===== config.mk =====
export PLATFORM = asap7
export DESIGN_NAME = cache_traffic_gen
export DESIGN_NICKNAME = d
export VERILOG_FILES = /design/src/rtl/cache_traffic_gen.sv
export SDC_FILE = /design/constraint.sdc
export NUM_CORES = 1
export LEC_CHECK = 0
export CORE_MARGIN = 1.2
export CORE_UTILIZATION = 40
export CORNER = TC
export DETAILED_ROUTE_END_ITERATION = 8
export DONT_BUFFER_PORTS = 1
export HOLD_SLACK_MARGIN = 5.0
export SLEW_MARGIN = 20
export SYNTH_ARGS = -nofsm -noshare
export SYNTH_HDL_FRONTEND = slang
export SYNTH_SLANG_ARGS = --single-unit

===== constraint.sdc =====
# times in ps, capacitances in fF
create_clock -name clk -period 510 [get_ports clk]
set_clock_uncertainty 20 [all_clocks]
set_input_delay 25.5 -clock clk [delete_from_list [all_inputs] [get_ports clk]]
set_output_delay 25.5 -clock clk [all_outputs]
set_load 3 [all_outputs]

===== src/rtl/cache_traffic_gen.sv =====
// Cache traffic generator: issues NUM_ACCESS requests from START_ADDR, then reports floor(hits*100/NUM_ACCESS).
// Optional feature macro: CACHE_TRAFFIC_WRITE_EN (every WR_EVERY-th access becomes a write).
module cache_traffic_gen #(
  parameter int ADDR_W     = 15,
  parameter int CNT_W      = 14,
  parameter int NUM_ACCESS = 8192,
  parameter int START_ADDR = 1024,
  parameter int STRIDE     = 1,
  parameter int WR_EVERY   = 4
) (
  input  logic              clk,
  input  logic              rst,
  input  logic              start,
  input  logic              mode,
  input  logic              cache_ready,
  input  logic [CNT_W-1:0]  hit_count,
  output logic              cache_read,
  output logic              cache_write,
  output logic [ADDR_W-1:0] address,
  output logic              busy,
  output logic              done,
  output logic [6:0]        hit_rate
);

  localparam int                PW       = CNT_W + 7;
  localparam logic [CNT_W-1:0]  NUM_C    = CNT_W'(NUM_ACCESS);
  localparam logic [CNT_W-1:0]  LAST_C   = CNT_W'(NUM_ACCESS - 1);
  localparam logic [PW-1:0]     DIV_BASE = PW'(NUM_ACCESS) << 6;
  localparam logic [ADDR_W-1:0] START_C  = ADDR_W'(START_ADDR);
  localparam logic [ADDR_W-1:0] STRIDE_C = ADDR_W'(STRIDE);

  if (NUM_ACCESS < 1 || NUM_ACCESS > (2 ** CNT_W) - 1) begin : g_bad_num_access
    $error("NUM_ACCESS must lie in 1..2^CNT_W-1");
  end
  if (WR_EVERY < 1) begin : g_bad_wr_every
    $error("WR_EVERY must be at least 1");
  end

  typedef enum logic [1:0] {IDLE, ISSUE, CALC, DONE} state_t;

  state_t            r_state;
  state_t            w_next;
  logic [ADDR_W-1:0] r_addr;
  logic [CNT_W-1:0]  r_cnt;
  logic              r_mode;
  logic [PW-1:0]     r_rem;
  logic [5:0]        r_quo;
  logic [2:0]        r_iter;
  logic [6:0]        r_hit_rate;

  logic              w_start_ok;
  logic              w_accept;
  logic              w_last;
  logic              w_is_write;
  logic              w_qbit;
  logic [CNT_W-1:0]  w_hit_sat;
  logic [PW-1:0]     w_prod;
  logic [PW-1:0]     w_div;
  logic [6:0]        w_quo_next;

  // Handshake: a request is valid while cache_read or cache_write is high; it transfers on a
  // rising edge where cache_ready is also high, and request/address hold unchanged until then.
  assign w_start_ok = start && (r_state == IDLE || r_state == DONE);
  assign w_accept   = (r_state == ISSUE) && cache_ready;
  assign w_last     = (r_cnt == LAST_C);

  // Restoring divide: bit i of the quotient tests the remainder against NUM_ACCESS << i.
  assign w_hit_sat  = (hit_count > NUM_C) ? NUM_C : hit_count;
  assign w_prod     = PW'(w_hit_sat) * PW'(100);
  assign w_div      = DIV_BASE >> r_iter;
  assign w_qbit     = (r_rem >= w_div);
  assign w_quo_next = {r_quo, w_qbit};

`ifdef CACHE_TRAFFIC_WRITE_EN
  localparam int              PH_W    = (WR_EVERY > 1) ? $clog2(WR_EVERY) : 1;
  localparam logic [PH_W-1:0] PH_LAST = PH_W'(WR_EVERY - 1);

  logic [PH_W-1:0] r_phase;

  assign w_is_write = (r_phase == PH_LAST);

  always_ff @(posedge clk) begin
    if (rst) begin
      r_phase <= '0;
    end else if (w_start_ok) begin
      r_phase <= '0;
    end else if (w_accept) begin
      r_phase <= w_is_write ? '0 : r_phase + 1'b1;
    end
  end
`else
  assign w_is_write = 1'b0;
`endif

  always_ff @(posedge clk) begin
    if (rst) r_state <= IDLE;
    else     r_state <= w_next;
  end

  always_comb begin
    w_next      = r_state;
    busy        = 1'b0;
    done        = 1'b0;
    cache_read  = 1'b0;
    cache_write = 1'b0;
    case (r_state)
      IDLE: begin
        if (start) w_next = ISSUE;
      end
      ISSUE: begin
        busy        = 1'b1;
        cache_read  = !w_is_write;
        cache_write = w_is_write;
        if (w_accept && w_last) w_next = CALC;
      end
      CALC: begin
        busy = 1'b1;
        if (r_iter == 3'd6) w_next = DONE;
      end
      DONE: begin
        done = 1'b1;
        if (start) w_next = ISSUE;
      end
      default: w_next = IDLE;
    endcase
  end

  always_ff @(posedge clk) begin
    if (rst) begin
      r_addr     <= START_C;
      r_cnt      <= '0;
      r_mode     <= 1'b0;
      r_rem      <= '0;
      r_quo      <= '0;
      r_iter     <= '0;
      r_hit_rate <= '0;
    end else begin
      if (w_start_ok) begin
        r_addr <= START_C;
        r_cnt  <= '0;
        r_mode <= mode;
      end else if (w_accept) begin
        r_addr <= r_addr + (r_mode ? STRIDE_C : ADDR_W'(1));
        r_cnt  <= r_cnt + 1'b1;
      end

      // The hit counter is sampled exactly once, on the edge that accepts the final access.
      if (w_accept && w_last) begin
        r_rem  <= w_prod;
        r_quo  <= '0;
        r_iter <= '0;
      end else if (r_state == CALC) begin
        if (w_qbit) r_rem <= r_rem - w_div;
        r_quo  <= w_quo_next[5:0];
        r_iter <= r_iter + 1'b1;
        if (r_iter == 3'd6) r_hit_rate <= w_quo_next;
      end
    end
  end

  assign address  = r_addr;
  assign hit_rate = r_hit_rate;

endmodule


### Yosys cells after proc, flatten, opt, wreduce, memory -nomap -nowiden

Cells that the tools add are included.

| storage, ports and cells | value |
|---|---|
| register bits | 68 |
| input port bits | 19 |
| output and inout bits | 26 |
| logic and storage cells | 51 |

| cells by class | value |
|---|---|
| add/sub/neg operators | 4 |
| $mul | 1 |
| $lt $le $gt $ge | 2 |
| equal/unequal tests | 8 |
| shift-type cells | 1 |
| multiplexer cells | 11 |
| bitwise operators | 1 |
| reductions and logical operators | 15 |

Operators by type and width:

| kind | count |
|---|---|
| 21-bit two-way mux | 3 |
| 21-bit greater-or-equal comparator | 1 |
| 20-bit by 3-bit right shift with 21-bit output, first input constant | 1 |
| 21-bit subtractor | 1 |
| 14-bit by 5-bit multiplier with 19-bit output, second input constant | 1 |
| 15-bit by 1-bit adder with 15-bit output, second input constant | 1 |
| 14-bit by 1-bit adder with 14-bit output, second input constant | 1 |
| 14-bit by 13-bit == test with 1-bit output, second input constant | 1 |
| 14-bit greater-than comparator, second input constant | 1 |
| 14-bit two-way mux | 1 |
| 2-bit OR reduction | 4 |
| 2-bit two-way mux | 3 |
| 2-bit case mux with 3 select lines | 1 |
| 3-bit AND reduction | 2 |
| 2-bit == test, second input constant | 2 |
| 2-bit by 1-bit != test with 1-bit output, second input constant | 2 |
| 2-bit AND reduction | 2 |
| 2-bit nonzero test | 2 |
| 3-bit by 1-bit adder with 3-bit output, second input constant | 1 |
| 3-bit == test, second input constant | 1 |
| 1-bit logical AND | 3 |
| 1-bit two-way mux | 3 |
| 2-bit by 1-bit == test with 1-bit output, second input constant | 1 |
| 2-bit logical NOT | 1 |
| 3 further kinds | 3 |

### Longest topological paths before layout

| depth | value |
|---|---|
| word-level depth | 5 |
| gate-level depth with buffers | 15 |
| mapped depth without buffers | 14 |

### Least setup slack after synthesis

OpenSTA, ideal clock, no wires.

| path | value |
|---|---|
| kind | input -> register |
| from | input port hit_count[13] |
| to | register r_rem[18] |
| library setup time | 20.1 ps |
| arrival time | 483.8 ps |
| required time | 469.9 ps |
| slack | -13.9 ps |
| cell stages on the path | 14 |
| path buffers | 3 |
| cells stage by stage | BUFx2 -> INVx1 -> BUFx2 -> BUFx2 -> AND4x1 -> FAx1 -> OA211x2 -> AO21x1 -> MAJx2 -> AO21x1 -> MAJx2 -> OA31x2 -> XNOR2x2 -> OA211x2 |

| on the way | value |
|---|---|
| word-level cells in the longest chain between the ends | 4 |

Ends and longest elaborated chain:

| element | line | text |
|---|---|---|
| start, declared | 16 | `input logic [CNT_W-1:0] hit_count,` |
| 14-bit greater-than comparator | 68 | `assign w_hit_sat = (hit_count > NUM_C) ? NUM_C : hit_count;` |
| 14-bit two-way mux * | 68 |  |
| 14-bit by 5-bit multiplier with 19-bit output * | 69 | `assign w_prod = PW'(w_hit_sat) * PW'(100);` |
| 21-bit two-way mux * | 148 | `if (w_accept && w_last) begin` |
| end signal, assigned | 149 | `r_rem <= w_prod;` |
| end signal, assigned | 153 | `if (w_qbit) r_rem <= r_rem - w_div;` |
| end, declared | 46 | `logic [PW-1:0] r_rem;` |

Every way passes the cells marked *; elsewhere a longest branch is shown, timed or not.
A chain may end at the register's enable or synchronous reset.

### Worst setup path in the final report

| path | value |
|---|---|
| from | register r_iter[0] |
| to | register r_rem[14] |

| on the way | value |
|---|---|
| word-level cells in the longest chain between the ends | 5 |
| elaborated cells on any way between the ends | 8 |
| classes of those cells | add/sub: 1; order compare: 1; shift: 1; mux: 3; reduce/logical: 2 |

Ends and longest elaborated chain:

| element | line | text |
|---|---|---|
| start, declared | 48 | `logic [2:0] r_iter;` |
| start signal, assigned | 155 | `r_iter <= r_iter + 1'b1;` |
| 20-bit by 3-bit right shift with 21-bit output * | 70 | `assign w_div = DIV_BASE >> r_iter;` |
| 21-bit subtractor | 153 |  |
| 21-bit two-way mux | 153 |  |
| 21-bit two-way mux | 152 | `end else if (r_state == CALC) begin` |
| 21-bit two-way mux | 148 |  |

Every way passes the cells marked *; elsewhere a longest branch is shown, timed or not. The select of a mux whose other input is x is not followed.

==> tab_implementation.tex <==
\begin{tabular}{lr}
\hline
Metric & Value \\
\hline
\multicolumn{2}{l}{\textbf{Logic synthesis}} \\
Library cells used by synthesis & between 40 and 50 \\
Synthesized area per cell & roughly 0.12 µm² \\
Gate count of the mapped netlist & 489 \\
Share of synthesized cell area in full adder, half adder and majority cells & under 10\% \\
Area fraction in compound gates after synthesis & roughly 23\% \\
Cell type with the largest total area after synthesis & DFFHQNx1 \\
Largest cells by area after synthesis & DFFHQNx1 27\%, XNOR2x2 7.0\%, AND3x1 6.3\% \\
Yosys Warn Count & 1 \\
Xor/xnor cell area share of the yosys netlist & 9.96\% \\
Synthesized cell area & 59.6 µm² \\
Area share of the largest cell type after synthesis & 27.4\% \\
Sequential fraction of the synthesis area & a little over a quarter \\
Post-synthesis sequential element count & 56 \\
Largest family of logic cells by synthesized area & simple AND/OR/NAND/NOR gates \\
Simple-gate share of the synthesized area & 28.7\% \\
Synthesized netlist net count & $\sim$520 \\
\multicolumn{2}{l}{\textbf{Pwr}} \\
P\_sw & around 0.00008 W \\
Part of the total power dissipated in combinational logic & 22.8\% \\
Net switching share of the total power & roughly 27\% \\
Clock network power share & a little under a third \\
Leakage & 59.4 nW \\
Pwr Density & roughly 4500 mW/mm² \\
Reg power frac & between 40\% and 50\% \\
IR drop worst, VDD & $\sim$1.5 mV \\
Internal power & between 0.0002 and 0.00025 W \\
\multicolumn{2}{l}{\textbf{Detailed routing}} \\
Via count & 4159 \\
DRC violations left & 0 \\
First-pass iteration count of the detailed router & 3 \\
Number of nets still failing antenna checks after routing & 0 \\
DR WL/cell & approximately 1.8 µm \\
Average via count per standard cell & approximately 7 \\
Wirelength, routed & $\sim$1100 µm \\
First-iteration detailed-routing DRC count & $\sim$140 \\
\multicolumn{2}{l}{\textbf{Layout}} \\
Synthesis-to-layout area growth & 8.27\% \\
Commonest non-fill, non-tap cells in the layout & 60 x INVx1, 56 x DFFHQNx1, 43 x AND3x1, 34 x AND2x2, 32 x OR3x1 \\
Fillcell total & approximately 760 \\
Fraction of layout cells with a size suffix above 1 & 35.2\% \\
Post-layout nets & between 500 and 600 \\
Antenna Cells & 0 \\
Total area of multi-input combinational cells & between 30 and 40 µm² \\
Area taken by flip-flops and latches & between 15 and 20 µm² \\
Most common cell after layout, fill and taps aside & INVx1 \\
\multicolumn{2}{l}{\textbf{Timing}} \\
Slew of the pin with the lowest slew margin & approximately 120 ps \\
Sum Neg Setup Slack & 0 ps \\
Period minus WS final & $\sim$480 ps \\
Unrepaired setup endpoints after global routing & false \\
Count of endpoints failing hold in the final timing report & 0 \\
Headroom to the max-slew limit & 63.9\% \\
Final number of setup-violating endpoints & 0 \\
Worst hold margin & 6.61 ps \\
Final period util & about 94\% \\
F\_max & 2.08 GHz \\
Final Max Slew Viols & 0 \\
\multicolumn{2}{l}{\textbf{Floorplanning}} \\
Die Width & 14.6 µm \\
Core Footprint & 144 µm² \\
Floorplan die area & about 210 µm² \\
Die Height & roughly 15 µm \\
Row cnt & 44 \\
Top-level I/O count & between 40 and 50 \\
Effective utilization at floorplan & between 40\% and 50\% \\
\multicolumn{2}{l}{\textbf{Run}} \\
Max-cap violations & 0 \\
\multicolumn{2}{l}{\textbf{Global route}} \\
Pin count of the biggest net entering global routing & 19 \\
Vias in the first global route & slightly below 4000 \\
Global-route wire length before repair & $\sim$1800 µm \\
Global-route total usage across every layer & just over 6\% \\
GRT overflow & 0 \\
\multicolumn{2}{l}{\textbf{Setup path}} \\
Worst reg2reg setup slack & 29 ps \\
Maximum fanout along the worst path & 7 \\
Kind of start point of the critical path & flop \\
Critical path class & reg2reg \\
Worst Setup End Kind & flop \\
Required time at the endpoint of the critical path & between 500 and 600 ps \\
Data arrival at the endpoint of the critical path & just over 500 ps \\
\multicolumn{2}{l}{\textbf{Clock tree}} \\
H-tree depth reported by CTS & 2 \\
TritonCTS Buffers & 5 \\
Num Clock Sinks & 56 \\
TritonCTS clock tree & built \\
Number of buffers added for setup after CTS & 0 \\
Clock latency at the later pin of the worst-skew pair & approximately 60 ps \\
CTS clock-pin slew for the worst setup and hold paths & approximately 32 ps \\
Maximum number of buffers from clock root to sink & 2 \\
Clock Tree Root & BUFx4 \\
\multicolumn{2}{l}{\textbf{Placement}} \\
Count of port buffers added during placement & 0 \\
Post-detail-place hpwl & around 800 µm \\
Last weighted congestion value of the routability-driven placer & just over 0.5 \\
\multicolumn{2}{l}{\textbf{Outcome}} \\
Status & finished, final reports clean \\
\multicolumn{2}{l}{\textbf{Min path}} \\
Min-Delay Path Class & in2reg \\
\hline
\end{tabular}
==> layout make-up <==
class | instances | share of cell area, %
multi-input cells | 350 | 60.3
well taps | 88 | 3.98
repair buffers | 30 | 3.86
inverters | 61 | 4.18
tie cells | 1 | 0.0678
flip-flops and latches | 56 | 25.3
clock buffers | 7 | 1.78
clock inverters | 1 | 0.497
==> per-layer routing <==
metal / routed length (µm) / share of wire [%] / GRT usage [%] / vias up
M7: 0 / 0 / 0 / -
M3: 509 / 48 / 12.5 / 167
M4: 84 / 8.0 / 1.79 / 19
M2: 438 / 42 / 14.1 / 2270
M5: 24 / 2.3 / 1.54 / 0
M6: 0 / 0 / 0 / 0
M1: - / - / - / 1703
==> cells by family (layout without fill, tap and decap cells) <==
| logic type | count (synthesis) | count (layout) |
|---|---|---|
| AO/OA/AOI/OAI | 116 | 116 |
| other | 1 | 1 |
| AND/OR/NAND/NOR | 185 | 185 |
| flip-flops | 56 | 56 |
| XOR/XNOR | 37 | 37 |
| buffers and inverters | 82 | 99 |
| adder cells (fa/ha/maj) | 12 | 12 |
==> synth_stat cells (all sizes together) <==
master  count
AND2       34
AND3       43
AND4       10
AND5        1
AO21       33
AO211       2
AO22        1
AO221       4
AO31        1
AOI21       7
AOI211      4
AOI22       2
BUF        21
DFFHQN     56
FA          8
INV        61
MAJ         4
NAND2      31
NAND3       1
NOR2        7
NOR3        4
OA21       17
OA211      23
OA22        2
OA222       2
OA31        4
OAI21      13
OAI22       1
OR2        10
OR3        32
OR4         8
OR5         4
TIELO       1
XNOR2      26
XOR2       11
==> power groups by stage <==
| stage | Combinational, W | Sequential (W) | Clock [W] |
|---|---|---|---|
| after floorplan | 0.0000597 | 0.000140 | 0 |
| after global placement | 0.0000624 | 0.000140 | 0 |
| after detailed placement | 0.0000640 | 0.000140 | 0 |
| after CTS | 0.0000670 | 0.000135 | 0.0000932 |
| after global routing | 0.0000701 | 0.000135 | 0.0000965 |
| final | 0.0000667 | 0.000135 | 0.0000914 |
==> critical path, cell delays in order (launching register included) <==
cell	delay, ps
DFFHQNx1	79
INVx1	20
AND4x1	24
FAx1	29
INVx1	21
OA211x2	35
AO221x1	42
OA211x2	47
OA21x2	33
AO21x1	41
OA21x2	31
AO21x1	21
OA211x2	34
==> final timing paths <==
kind / from / endpoint / cells after the start
max reg2reg: r_iter[0] / r_rem[14] / 12
min: hit_count[11] / r_rem[16] / 5
min reg2reg: r_cnt[5] / r_cnt[5] / 2
max: r_iter[0] / r_rem[14] / 12
==> registers in the layout, indices dropped and copies added, names as in the netlist <==
name,flops
address,15
hit_rate,7
r_cnt,14
r_iter,3
r_quo,6
r_rem,9
r_state,2
==> what timing repair did <==
item | 4_1_cts | 5_1_grt
hold endpoints to repair | 39 | 0
gates resized for setup | 0 | 0
hold buffers | 17 | 0
==> metrics by stage <==
stage / cells / total power, W / util, % / setup WS [ps] / cell area, µm²
CTS: 594 / 0.000295 / 44.7 / 31.1 / 64.5
detailed placement: 569 / 0.000204 / 42.8 / 7.32 / 61.8
global placement: 567 / 0.000203 / 42.6 / 10.6 / 61.5
global route: 594 / 0.000301 / 44.7 / 18.1 / 64.5
floorplan: 489 / 0.000200 / - / 3.68 / 59.7
finish: 594 / 0.000293 / 44.7 / 29.4 / 64.5
Note: power is estimated with default switching activity, not from simulation.
